===== src/rtl/bc_link_pkg.sv =====
// Shared definitions for the breadcrumb serial link.
//   BC_WIDTH   : breadcrumb / command word width
//   rx_state_t : receive deserializer states
//   tx_state_t : transmit serializer states
package bc_link_pkg;
  localparam int BC_WIDTH = 16;

  typedef enum logic [0:0] {
    RX_IDLE  = 1'b0,
    RX_SHIFT = 1'b1
  } rx_state_t;

  typedef enum logic [1:0] {
    TX_IDLE  = 2'd0,
    TX_SHIFT = 2'd1,
    TX_DONE  = 2'd2
  } tx_state_t;
endpackage


===== src/rtl/bc_sync_fifo.sv =====
// Small synchronous FIFO holding received breadcrumbs.
//   clk, rst  : clock, asynchronous active-low reset
//   push      : write push_data (taken if not full, or if a pop happens too)
//   pop       : drop the head word (ignored while empty)
//   head      : current head word, forced to 0 while empty
//   full/empty/count : occupancy status, count is log2(DEPTH)+1 bits
module bc_sync_fifo #(
  parameter int WIDTH = 16,
  parameter int DEPTH = 4
) (
  input  logic                     clk,
  input  logic                     rst,
  input  logic                     push,
  input  logic [WIDTH-1:0]         push_data,
  input  logic                     pop,
  output logic [WIDTH-1:0]         head,
  output logic                     full,
  output logic                     empty,
  output logic [$clog2(DEPTH):0]   count
);
  localparam int AW = $clog2(DEPTH);

  logic [WIDTH-1:0] mem [DEPTH];
  logic [AW-1:0]    wr_ptr;
  logic [AW-1:0]    rd_ptr;
  logic             do_push;
  logic             do_pop;

  assign empty   = (count == '0);
  assign full    = (count == (AW+1)'(DEPTH));
  assign do_pop  = pop & ~empty;
  // A full FIFO still takes a word when the head leaves in the same cycle.
  assign do_push = push & (~full | do_pop);
  assign head    = empty ? '0 : mem[rd_ptr];

  // Pointers are AW bits wide, so they wrap modulo DEPTH on their own.
  always_ff @(posedge clk or negedge rst) begin
    if (!rst) begin
      wr_ptr <= '0;
      rd_ptr <= '0;
      count  <= '0;
    end else begin
      if (do_push) wr_ptr <= wr_ptr + 1'b1;
      if (do_pop)  rd_ptr <= rd_ptr + 1'b1;
      case ({do_push, do_pop})
        2'b10:   count <= count + 1'b1;
        2'b01:   count <= count - 1'b1;
        default: count <= count;
      endcase
    end
  end

  always_ff @(posedge clk) begin
    if (do_push) mem[wr_ptr] <= push_data;
  end
endmodule


===== src/rtl/bc_link_endpoint.sv =====
// Avoidance-side endpoint of the breadcrumb serial link.
// RX deserializes MSB-first breadcrumbs into a local FIFO; TX serializes
// command words MSB-first back toward the buffer.
//   clk, rst                 : clock, asynchronous active-low reset
//   bc_req                   : room for one more word (count + rx_busy < DEPTH)
//   ser_in, ser_in_start     : serial breadcrumb bits, start marks bit WIDTH-1
//   bc_valid/bc_data/bc_ready: FIFO head handshake
//   cmd_valid/cmd_data/cmd_ready : command word handshake
//   ser_out, ser_out_start, ser_out_done : serial command output
//   rx_overflow              : sticky, a completed word was dropped
//   rx_state_dbg, tx_state_dbg : current FSM states
// Handshakes: a transfer happens on every cycle where valid and ready are both
// high at the rising clock edge; valid does not depend on ready.
module bc_link_endpoint
  import bc_link_pkg::*;
#(
  parameter int WIDTH = BC_WIDTH,
  parameter int DEPTH = 4
) (
  input  logic             clk,
  input  logic             rst,
  output logic             bc_req,
  input  logic             ser_in,
  input  logic             ser_in_start,
  output logic             bc_valid,
  output logic [WIDTH-1:0] bc_data,
  input  logic             bc_ready,
  input  logic             cmd_valid,
  input  logic [WIDTH-1:0] cmd_data,
  output logic             cmd_ready,
  output logic             ser_out,
  output logic             ser_out_start,
  output logic             ser_out_done,
  output logic             rx_overflow,
  output logic             rx_state_dbg,
  output logic [1:0]       tx_state_dbg
);
  localparam int AW = $clog2(DEPTH);
  localparam int CW = $clog2(WIDTH);

  // ---------------- RX ----------------
  rx_state_t        rx_st;
  logic [CW-1:0]    rx_cnt;      // index of the bit sampled next
  logic [WIDTH-2:0] rx_shift;
  logic [WIDTH-1:0] rx_word;
  logic             rx_last;
  logic             rx_busy;
  logic             fifo_full;
  logic             fifo_empty;
  logic [AW:0]      fifo_count;

  assign rx_busy = (rx_st == RX_SHIFT);
  assign rx_last = rx_busy && (rx_cnt == '0);
  // The final bit is merged combinationally so the word is written in the
  // same cycle bit 0 is on the line.
  assign rx_word = {rx_shift, ser_in};

  always_ff @(posedge clk or negedge rst) begin
    if (!rst) begin
      rx_st       <= RX_IDLE;
      rx_cnt      <= '0;
      rx_shift    <= '0;
      rx_overflow <= 1'b0;
    end else begin
      case (rx_st)
        RX_IDLE: begin
          if (ser_in_start) begin
            rx_shift <= {{(WIDTH-2){1'b0}}, ser_in};
            rx_cnt   <= CW'(WIDTH-2);
            rx_st    <= RX_SHIFT;
          end
        end
        RX_SHIFT: begin
          // ser_in_start is not looked at here: framing is by count only.
          rx_shift <= rx_word[WIDTH-2:0];
          if (rx_cnt == '0) rx_st  <= RX_IDLE;
          else              rx_cnt <= rx_cnt - 1'b1;
        end
        default: rx_st <= RX_IDLE;
      endcase
      // Full implies non-empty, so bc_ready alone means a real pop.
      if (rx_last && fifo_full && !bc_ready) rx_overflow <= 1'b1;
    end
  end

  bc_sync_fifo #(.WIDTH(WIDTH), .DEPTH(DEPTH)) u_fifo (
    .clk       (clk),
    .rst       (rst),
    .push      (rx_last),
    .push_data (rx_word),
    .pop       (bc_ready),
    .head      (bc_data),
    .full      (fifo_full),
    .empty     (fifo_empty),
    .count     (fifo_count)
  );

  assign bc_valid = ~fifo_empty;
  // A frame in flight already owns a slot, so it is counted against DEPTH.
  assign bc_req = (({1'b0, fifo_count} + (AW+2)'(rx_busy)) < (AW+2)'(DEPTH));

  // ---------------- TX ----------------
  tx_state_t        tx_st;
  logic [CW-1:0]    tx_cnt;      // bit index currently on ser_out
  logic [WIDTH-1:0] tx_shift;    // remaining bits, next one at the MSB

  assign cmd_ready = (tx_st == TX_IDLE);

  always_ff @(posedge clk or negedge rst) begin
    if (!rst) begin
      tx_st         <= TX_IDLE;
      tx_cnt        <= '0;
      tx_shift      <= '0;
      ser_out       <= 1'b0;
      ser_out_start <= 1'b0;
      ser_out_done  <= 1'b0;
    end else begin
      case (tx_st)
        TX_IDLE: begin
          if (cmd_valid) begin
            ser_out       <= cmd_data[WIDTH-1];
            ser_out_start <= 1'b1;
            tx_shift      <= {cmd_data[WIDTH-2:0], 1'b0};
            tx_cnt        <= CW'(WIDTH-1);
            tx_st         <= TX_SHIFT;
          end
        end
        TX_SHIFT: begin
          ser_out_start <= 1'b0;
          if (tx_cnt == '0) begin
            ser_out      <= 1'b0;
            ser_out_done <= 1'b1;
            tx_st        <= TX_DONE;
          end else begin
            ser_out  <= tx_shift[WIDTH-1];
            tx_shift <= tx_shift << 1;
            tx_cnt   <= tx_cnt - 1'b1;
          end
        end
        TX_DONE: begin
          ser_out_done <= 1'b0;
          tx_st        <= TX_IDLE;
        end
        default: tx_st <= TX_IDLE;
      endcase
    end
  end

  assign rx_state_dbg = rx_st;
  assign tx_state_dbg = tx_st;
endmodule


===== config.mk =====
export PLATFORM = asap7
export DESIGN_NAME = bc_link_endpoint
export DESIGN_NICKNAME = d
export VERILOG_FILES = /design/src/rtl/bc_link_pkg.sv /design/src/rtl/bc_sync_fifo.sv /design/src/rtl/bc_link_endpoint.sv
export SDC_FILE = /design/constraint.sdc
export NUM_CORES = 1
export LEC_CHECK = 0
export ABC_AREA = 1
export BUFFER_PORTS_ARGS = -buffer_cell BUFx4_ASAP7_75t_R
export CAP_MARGIN = 25
export CORE_MARGIN = 1
export CORE_UTILIZATION = 45
export CORNER = TC
export CTS_BUF_LIST = BUFx4_ASAP7_75t_R BUFx8_ASAP7_75t_R BUFx16f_ASAP7_75t_R
export CTS_CLUSTER_DIAMETER = 8
export CTS_CLUSTER_SIZE = 28
export DETAILED_ROUTE_END_ITERATION = 10
export PLACE_DENSITY_LB_ADDON = 0.3
export SYNTH_ARGS = -nofsm -noshare
export SYNTH_HDL_FRONTEND = slang
export SYNTH_SLANG_ARGS = --single-unit

===== constraint.sdc =====
# times in ps, capacitances in fF
create_clock -name clk -period 260 [get_ports clk]
set_input_delay 13 -clock clk [delete_from_list [all_inputs] [get_ports clk]]
set_output_delay 13 -clock clk [all_outputs]
set_load 2 [all_outputs]

* After elaboration in Yosys (flattened, before gate mapping) *
Memory sizes are Yosys's and may differ from the RTL's.
Cells that the tools add are included.

operators by class
  add/sub/neg operators = 7
  $lt $le $gt $ge = 1
  eq/ne operators = 10
  muxes and demuxes = 28
  bitwise operators = 6
  reduce and logical (&&, ||, !) cells = 16

operators with widths
  cell                   count
  $mux W16               3
  $pmux W16 S2           1
  $pmux W15 S2           1
  $mux W4                4
  $pmux W4 S2            2
  $mux W15               1
  $ne A2 B2 Y1 const B   5
  $logic_not A4 Y1       2
  $mux W1                8
  $pmux W1 S2            4
  $reduce_and A2 Y1      4
  $sub A4 B1 Y4 const B  2
  $pmux W3 S2            1
  $reduce_bool A2 Y1     3
  $add A2 B1 Y2 const B  2
  $add A3 B1 Y4          1
  $eq A2 B1 Y1 const B   2
  $eq A2 B2 Y1 const B   2
  $lt A4 B3 Y1 const B   1
  $mux W2                2
  $pmux W2 S2            1
  $add A3 B1 Y3 const B  1
  $eq A3 B3 Y1 const B   1
  $logic_and A1 B1 Y1    3
  8 further kinds        11

word-level totals
  flip-flop bits (word level) = 53
  memory bits (writable) = 64
  input bits = 22
  output and inout port bits = 26
  memories = 1

memory list
  name        words  width  rd ports  clocked after memory_dff  wr ports  RTL line            RTL
  u_fifo.mem  4      16     1         0                         1         bc_sync_fifo.sv:23  logic [WIDTH-1:0] mem [DEPTH];

* Longest topological paths before layout *
Gate-level depths: netlist of run 1.

  depth in word-level cells = 7
  gate-level depth with buffers = 9
  mapped depth without buffers = 8

* Modules after synthesis *
Synthesis of run 1 repeated with hierarchy kept, for this count alone.

unflattened totals
  cells, all modules = 599
  area, all modules = 85.308 µm²

modules (own cells, without submodules)
  module            instances  cells each  area an instance (µm²)
  bc_sync_fifo      1          345         47.093
  bc_link_endpoint  1          254         38.214

* Least setup slack after synthesis of run 1 *
OpenSTA, ideal clock, no wires.

  path type = reg-to-reg
  start = register rx_cnt[0]
  end = memory u_fifo.mem[1][7]
  data arrival time = 255.2 ps
  setup slack = -14.1 ps
  cell stages (with the launch flop) = 8
  path buffers = 1
  clock period less this slack = 274.1 ps
  cells stage by stage = DFFASRHQNx1 > NAND2x2 > NOR2x1 > NAND2x2 > NOR2x2 > NAND2x2 > BUFx2 > OA21x2

on the way
  cells in the longest elaborated chain, start to end = 5

ends and longest elaborated chain
  item                           RTL line                RTL
  start: declaration             bc_link_endpoint.sv:43  logic [CW-1:0] rx_cnt;
  start signal: assignment       bc_link_endpoint.sv:69  rx_cnt <= CW'(WIDTH-2);
  start signal: assignment       bc_link_endpoint.sv:77  else rx_cnt <= rx_cnt - 1'b1;
  $logic_not A4 Y1               bc_link_endpoint.sv:53  assign rx_last = rx_busy && (rx_cnt == '0);
  $logic_and A1 B1 Y1            bc_link_endpoint.sv:53
  $and A1 B1 Y1                  bc_sync_fifo.sv:33      assign do_push = push & (~full | do_pop);
  $mux W1                        bc_sync_fifo.sv:54      if (do_push) mem[wr_ptr] <= push_data;
  $mux W1 (not written as such)  bc_sync_fifo.sv:54
  end: declaration               bc_sync_fifo.sv:23

Every way passes these cells.

* Final worst setup path of run 1 *
  start = register u_fifo.rd_ptr[1]
  end = output bc_data[15]

on the way
  cells in the longest elaborated chain, start to end = 2

ends and longest elaborated chain
  item                      RTL line                RTL
  start: declaration        bc_sync_fifo.sv:25      logic [AW-1:0] rd_ptr;
  start signal: assignment  bc_sync_fifo.sv:44      if (do_pop) rd_ptr <= rd_ptr + 1'b1;
  $mem_v2 Z4 W16            n/a
  $mux W16                  bc_sync_fifo.sv:34      assign head = empty ? '0 : mem[rd_ptr];
  end: declaration          bc_link_endpoint.sv:26  output logic [WIDTH-1:0] bc_data,

Every way passes these cells.

==> qor.yml, run 1 <==
layout-drive-gt1-share: 0.4040
synthTopCellsByCount: "88 x AO21x1, 64 x DFFHQNx1, 56 x NAND2x1, 53 x AOI21x1, 52 x DFFASRHQNx1"
ant_nets: 0
fmax_ghz: 3.110
final-hold-violation-count: 0
cts_tree: "done"
worst-endpoint-required_ps: 247
core_area_um2: 177.9
cts-htree-levels: 4
finalSetupViolCount: 52
area_growth_pct: 37.25
nNetsFinal: 801
yosysUniqueCellTypes: 30
avgViaCountPerCell: 6.601
die_w_um: 15.52
regToRegSetupSlack_ps: -15
power-per-cell-area_mw_per_mm2: 33850
drc: 0
synth_area_leader_cell: "DFFASRHQNx1"
irDropWorstVdd_uv: 8481
wl_per_cell_um: 2.019
async_flop_share: 0.4483
synth_area_leaders: "DFFASRHQNx1 24%, DFFHQNx1 23%, AO21x1 9.4%"
syn_area_um2: 82.23
crit_path_start_kind: "register"
hpwlAfterDp_um: 1056
path_clk_slew_ps: 13
clk_latency_ps: 105
yosysWarnings: 1
grtUsageTotal: 0.09041
avgSynthCellArea_um2: 0.1479
clkSinkCount: 116
ioPinCount: 48
drt_iter0_markers: 102
tns_ps: -1282
netlist_instances: 556
skew_ps: 5.488
end_kind: "output port"
place_worst_setup_slack_ps: 2.962
die-area_um2: 240.8
ys_seq_area_frac: 0.4667
outcome: "finished, violations left"
antenna_cells: 0
setup_ws_ps: -61.50
failed_checks: "negative setup slack"
drv_slew: 0
whs_ps: 3.111
finalNonFillerCells: 890
p_leak_nw: 96.63
rsz0062_at_grt: "yes"
yosys.cell_count.top_type: "AO21x1"
grt_start_max_net_pins: 53
relSlewSlack: 0.2591
hp-class: "primary input to register"
drtPass1Iterations: 4
die_height_um: 15.52
ys_seq_elements: 116
dr_total_vias: 5875
clockBufferDepth: 2
cts_root_buffer: "BUFx4"
start_util: 0.4623
io_buffers: 47
first_global_vias: 5607
drt_wl_total_um: 1797
path_max_fanout: 32
synthFlopType: "DFFHQNx1"
drv_cap: 0
cts_made_buffers: 17
min_period_over_period: 1.237
crit_type: "register to output port"
grt_pass1_wl_um: 2789
synth_top_area_share: 0.2397
tightest_slew_ps: 237.1
grt-ovfl-total: 0
place.gp.congestion: 0.5442
critical_path_arrival_ps: 309
fin_crit_ps: 321.5
row_count: 49
dp_cells: 754
cells in the final DEF (no fill, tap or decap), drive strengths merged:
| cell type | n |
|---|---|
| DFFHQN | 64 |
| NAND2 | 63 |
| XNOR2 | 1 |
| TIEHI | 52 |
| OA21 | 34 |
| XOR2 | 5 |
| AND3 | 5 |
| AND2 | 4 |
| OAI21 | 23 |
| AOI21 | 53 |
| BUF | 210 |
| OR2 | 1 |
| NOR3 | 32 |
| DFFASRHQN | 52 |
| INV | 55 |
| NOR2 | 29 |
| NAND3 | 4 |
| AOI22 | 1 |
| AO22 | 15 |
| OAI22 | 1 |
| AO21 | 88 |
report_power, final:
group          internal [mW]  switching, mW
Clock                  0.570          0.268
Sequential             0.924          0.191
Combinational          0.936          0.932
Total                   2.43           1.39
critical path, stage by stage (launching register included):
cell and delay [ps]:
DFFASRHQNx1 68, BUFx10 39, AO21x1 28, AO21x1 25
AOI21x1 12, BUFx4 27
sequential cells by signal (all words and copies together), names as in the netlist, 2 cells and up:
register,cells
tx_shift,15
tx_cnt,4
rx_cnt,4
u_fifo.count,3
u_fifo.mem,64
tx_state_dbg,2
u_fifo.wr_ptr,2
rx_shift,15
u_fifo.rd_ptr,2
layer usage:
metal | up-vias | routed length (um) | share of wire | track usage
M3 | 311 | 959 | 0.53 | 0.1912
M6 | 0 | 0 | 0 | 0
M4 | 38 | 144 | 0.080 | 0.02208
M5 | 0 | 39 | 0.022 | 0.02513
M2 | 3263 | 653 | 0.36 | 0.2002
M1 | 2263 | - | - | -
M7 | - | 0 | 0 | 0
cell families (layout without fill, tap and decap cells):
kind of cell,Yosys count,after routing,synth area share
compound gates,215,215,0.2711
flops,116,116,0.4667
other cells,1,52,0.0005319
buf+inv,80,265,0.06117
simple gates,138,138,0.1888
xor+xnor,6,6,0.01170
layout make-up:
type | instances | area [um2]
fill | 813 | 65.03
multi-input combinational | 359 | 40.87
sequential | 116 | 38.37
timing repair buffer | 187 | 18.79
clock buffer | 23 | 6.794
tap | 98 | 2.858
tie | 52 | 2.274
inverter | 46 | 2.231
clock inverter | 9 | 0.6707
path summary, 6_finish.rpt:
kind,from,to,cells past startpoint
min in group asynchronous,rst,tx_shift[7]$_DFFE_PN0P_,4
hold reg to reg,u_fifo.mem[2][3]$_DFFE_PP_,u_fifo.mem[2][3]$_DFFE_PP_,1
setup / recovery,u_fifo.rd_ptr[1]$_DFFE_PN0P_,bc_data[15],5
setup reg to reg,u_fifo.count[0]$_DFFE_PN0P_,u_fifo.mem[1][2]$_DFFE_PP_,10
hold / removal,ser_in,u_fifo.mem[0][0]$_DFFE_PP_,6
max in group asynchronous,rst,rx_shift[10]$_DFFE_PN0P_,4
per-stage QoR:
step,power [mW],instance area (um2),util
floorplan,2.323,84.86,-
global placement,2.669,93.12,0.5235
detailed placement,2.688,93.12,0.5235
CTS,3.705,108.1,0.6077
global route,3.938,112.9,0.6345
finish,3.821,112.9,0.6345
timing repair:
| action | in CTS | in global routing |
|---|---|---|
| setup endpoints to repair | 20 | 65 |
| pin swaps | 9 | 9 |
| gates resized for setup | 43 | 67 |
| gates cloned | 3 | 9 |
| hold buffers | 70 | 0 |
| setup buffers | 12 | 12 |
| hold endpoints to repair | 91 | 0 |
No activity file was read; power rests on OpenSTA's default activity.
==> run 2: changes to the inputs <==
--- a/config.mk
+++ b/config.mk
@@ -16,6 +16,7 @@
 export CTS_CLUSTER_SIZE = 28
 export DETAILED_ROUTE_END_ITERATION = 10
 export PLACE_DENSITY_LB_ADDON = 0.3
+export SLEW_MARGIN = 10
 export SYNTH_ARGS = -nofsm -noshare
 export SYNTH_HDL_FRONTEND = slang
 export SYNTH_SLANG_ARGS = --single-unit
==> constraint.sdc (replaced) <==
# times in ps, capacitances in fF
create_clock -name clk -period 390 [get_ports clk]
set_input_delay 19.5 -clock clk [delete_from_list [all_inputs] [get_ports clk]]
set_output_delay 19.5 -clock clk [all_outputs]
set_load 2 [all_outputs]
==> qor.yml, run 2 (synthesis gave the netlist of run 1 again) <==
nNetsFinal: 740
critical_path_arrival_ps: 338
path_clk_slew_ps: 14
cts_root_buffer: "BUFx4"
io_buffers: 47
min_period_over_period: 0.9177
power-per-cell-area_mw_per_mm2: 22710
layout_common_cells: "88 x AO21x1, 68 x BUFx2, 64 x DFFHQNx1"
route.m3.wl_um: 788
drt_wl_total_um: 1553
place.gp.congestion: 0.5412
cts-htree-levels: 4
antenna_cells: 0
irDropWorstVdd_uv: 5731
core_area_um2: 177.9
tns_ps: 0
worst-endpoint-required_ps: 371
start_util: 0.4623
area_growth_pct: 25.71
max_flop_register: "u_fifo.mem"
grt_start_max_net_pins: 53
drtPass1Iterations: 4
ant_nets: 0
path_max_fanout: 19
grt_pass1_wl_um: 2592
largest_reg_flops: 64
hpwlAfterDp_um: 984.7
p_total_mw: 2.347
finalSetupViolCount: 0
drt_iter0_markers: 91
finalNonFillerCells: 829
drv_cap: 0
grtUsageTotal: 0.08299
drc: 0
whs_ps: -1.829
relSlewSlack: 0.2487
end_kind: "output port"
row_count: 49
wl_m2_um: 595
first_global_vias: 5397
dr_total_vias: 5552
crit_type: "register to output port"
final_common_cell: "AO21x1"
top_regs: "u_fifo.mem x64, rx_shift x15, tx_shift x15"
layout-drive-gt1-share: 0.3023
cts_made_buffers: 17
clk_latency_ps: 110
fmax_ghz: 2.794
die_w_um: 15.52
dp_cells: 729
clkSinkCount: 116
ioPinCount: 48
wl_per_cell_um: 1.873
grt-ovfl-total: 0
final-hold-violation-count: 5
die_height_um: 15.52
p_leak_nw: 78.27
avgViaCountPerCell: 6.697
clockBufferDepth: 2
crit_path_start_kind: "register"
hp-class: "primary input to async pin"
tightest_slew_ps: 240.4
fin_crit_ps: 357.9
cts_tree: "done"
failed_checks: "negative hold slack"
die-area_um2: 240.8
rsz0062_at_grt: "no"
fill_cells: 852
skew_ps: 12.16
outcome: "finished, violations left"
wl_m4_um: 133
drv_slew: 0
[run 2: cell types whose count changed in the layout (fill, tap and decap cells not counted), moves of 3 or more]
cell,previous run,this run
NAND2x1,27,56
NAND2x2,36,7
BUFx3,37,9
BUFx6f,23,2
BUFx4f,19,0
BUFx4,33,48
INVx2,11,4
BUFx12f,5,0
INVx1,35,40
INVx3,5,2
INVx5,1,4
INVx6,0,3
NOR2x1,22,25
NOR2x2,7,4
[run 2: layout make-up]
type | count | area (um2) | area share
Multi-Input combinational cell | 359 | 38.78 | 0.3752
Sequential cell | 116 | 38.37 | 0.3712
Timing Repair Buffer | 126 | 10.83 | 0.1048
Clock buffer | 21 | 6.517 | 0.06305
Tap cell | 98 | 2.858 | 0.02764
Tie cell | 52 | 2.274 | 0.02200
Inverter | 46 | 2.129 | 0.02059
Clock inverter | 11 | 1.604 | 0.01551
[run 2: worst paths after layout]
| path | slack (ps) | start | to | cells after the start |
|---|---|---|---|---|
| setup / recovery | 32 | u_fifo.rd_ptr[1]$_DFFE_PN0P_ | bc_data[1] | 6 |
| hold / removal | -2 | rst | tx_shift[7]$_DFFE_PN0P_ | 3 |
| setup reg to reg | 45 | rx_cnt[0]$_DFFE_PN0P_ | u_fifo.mem[1][6]$_DFFE_PP_ | 6 |
| hold reg to reg | 53 | u_fifo.mem[0][13]$_DFFE_PP_ | u_fifo.mem[0][13]$_DFFE_PP_ | 1 |
| max in group asynchronous | 330 | rst | rx_shift[6]$_DFFE_PN0P_ | 3 |
| min in group clk | 5 | ser_in | u_fifo.mem[3][0]$_DFFE_PP_ | 5 |
[run 2: critical path, stage by stage (launching register included)]
cell and delay [ps]:
DFFASRHQNx1 63, INVx2 32, BUFx6f 37, AO21x1 27
AO21x1 24, AOI21x1 15, BUFx4 32
[run 2: metal layers]
| metal | up-vias | track usage | share of wire |
|---|---|---|---|
| M7 | - | 0 | 0 |
| M6 | 0 | 0 | 0 |
| M5 | 0 | 0.02530 | 0.023 |
| M4 | 42 | 0.02549 | 0.086 |
| M3 | 279 | 0.1678 | 0.51 |
| M2 | 3089 | 0.1862 | 0.38 |
| M1 | 2142 | - | - |
[run 2: what timing repair did]
item | in CTS | in global routing
hold endpoints to repair | 99 | 1
gates resized for setup | 0 | 1
setup buffers | 0 | 0
setup endpoints to repair | 0 | 7
hold buffers | 67 | 1
[run 2: report_power, final]
group	switching, mW	internal (mW)	total (mW)
registers	0.126	0.615	0.742
clock network	0.199	0.378	0.577
logic	0.542	0.487	1.03
total	0.867	1.48	2.35
[run 2: per-stage QoR]
step,hold slack [ps],area [um2],worst slack [ps],utilization
after global placement,49.59,90.28,69.67,0.5075
after CTS,0.9138,103.3,6.771,0.5806
final,-1.829,103.4,32.11,0.5811
after detailed placement,49.91,90.28,65.17,0.5075
after global routing,2.509,103.4,19.53,0.5811
after floorplan,-1.663,84.46,115.9,-
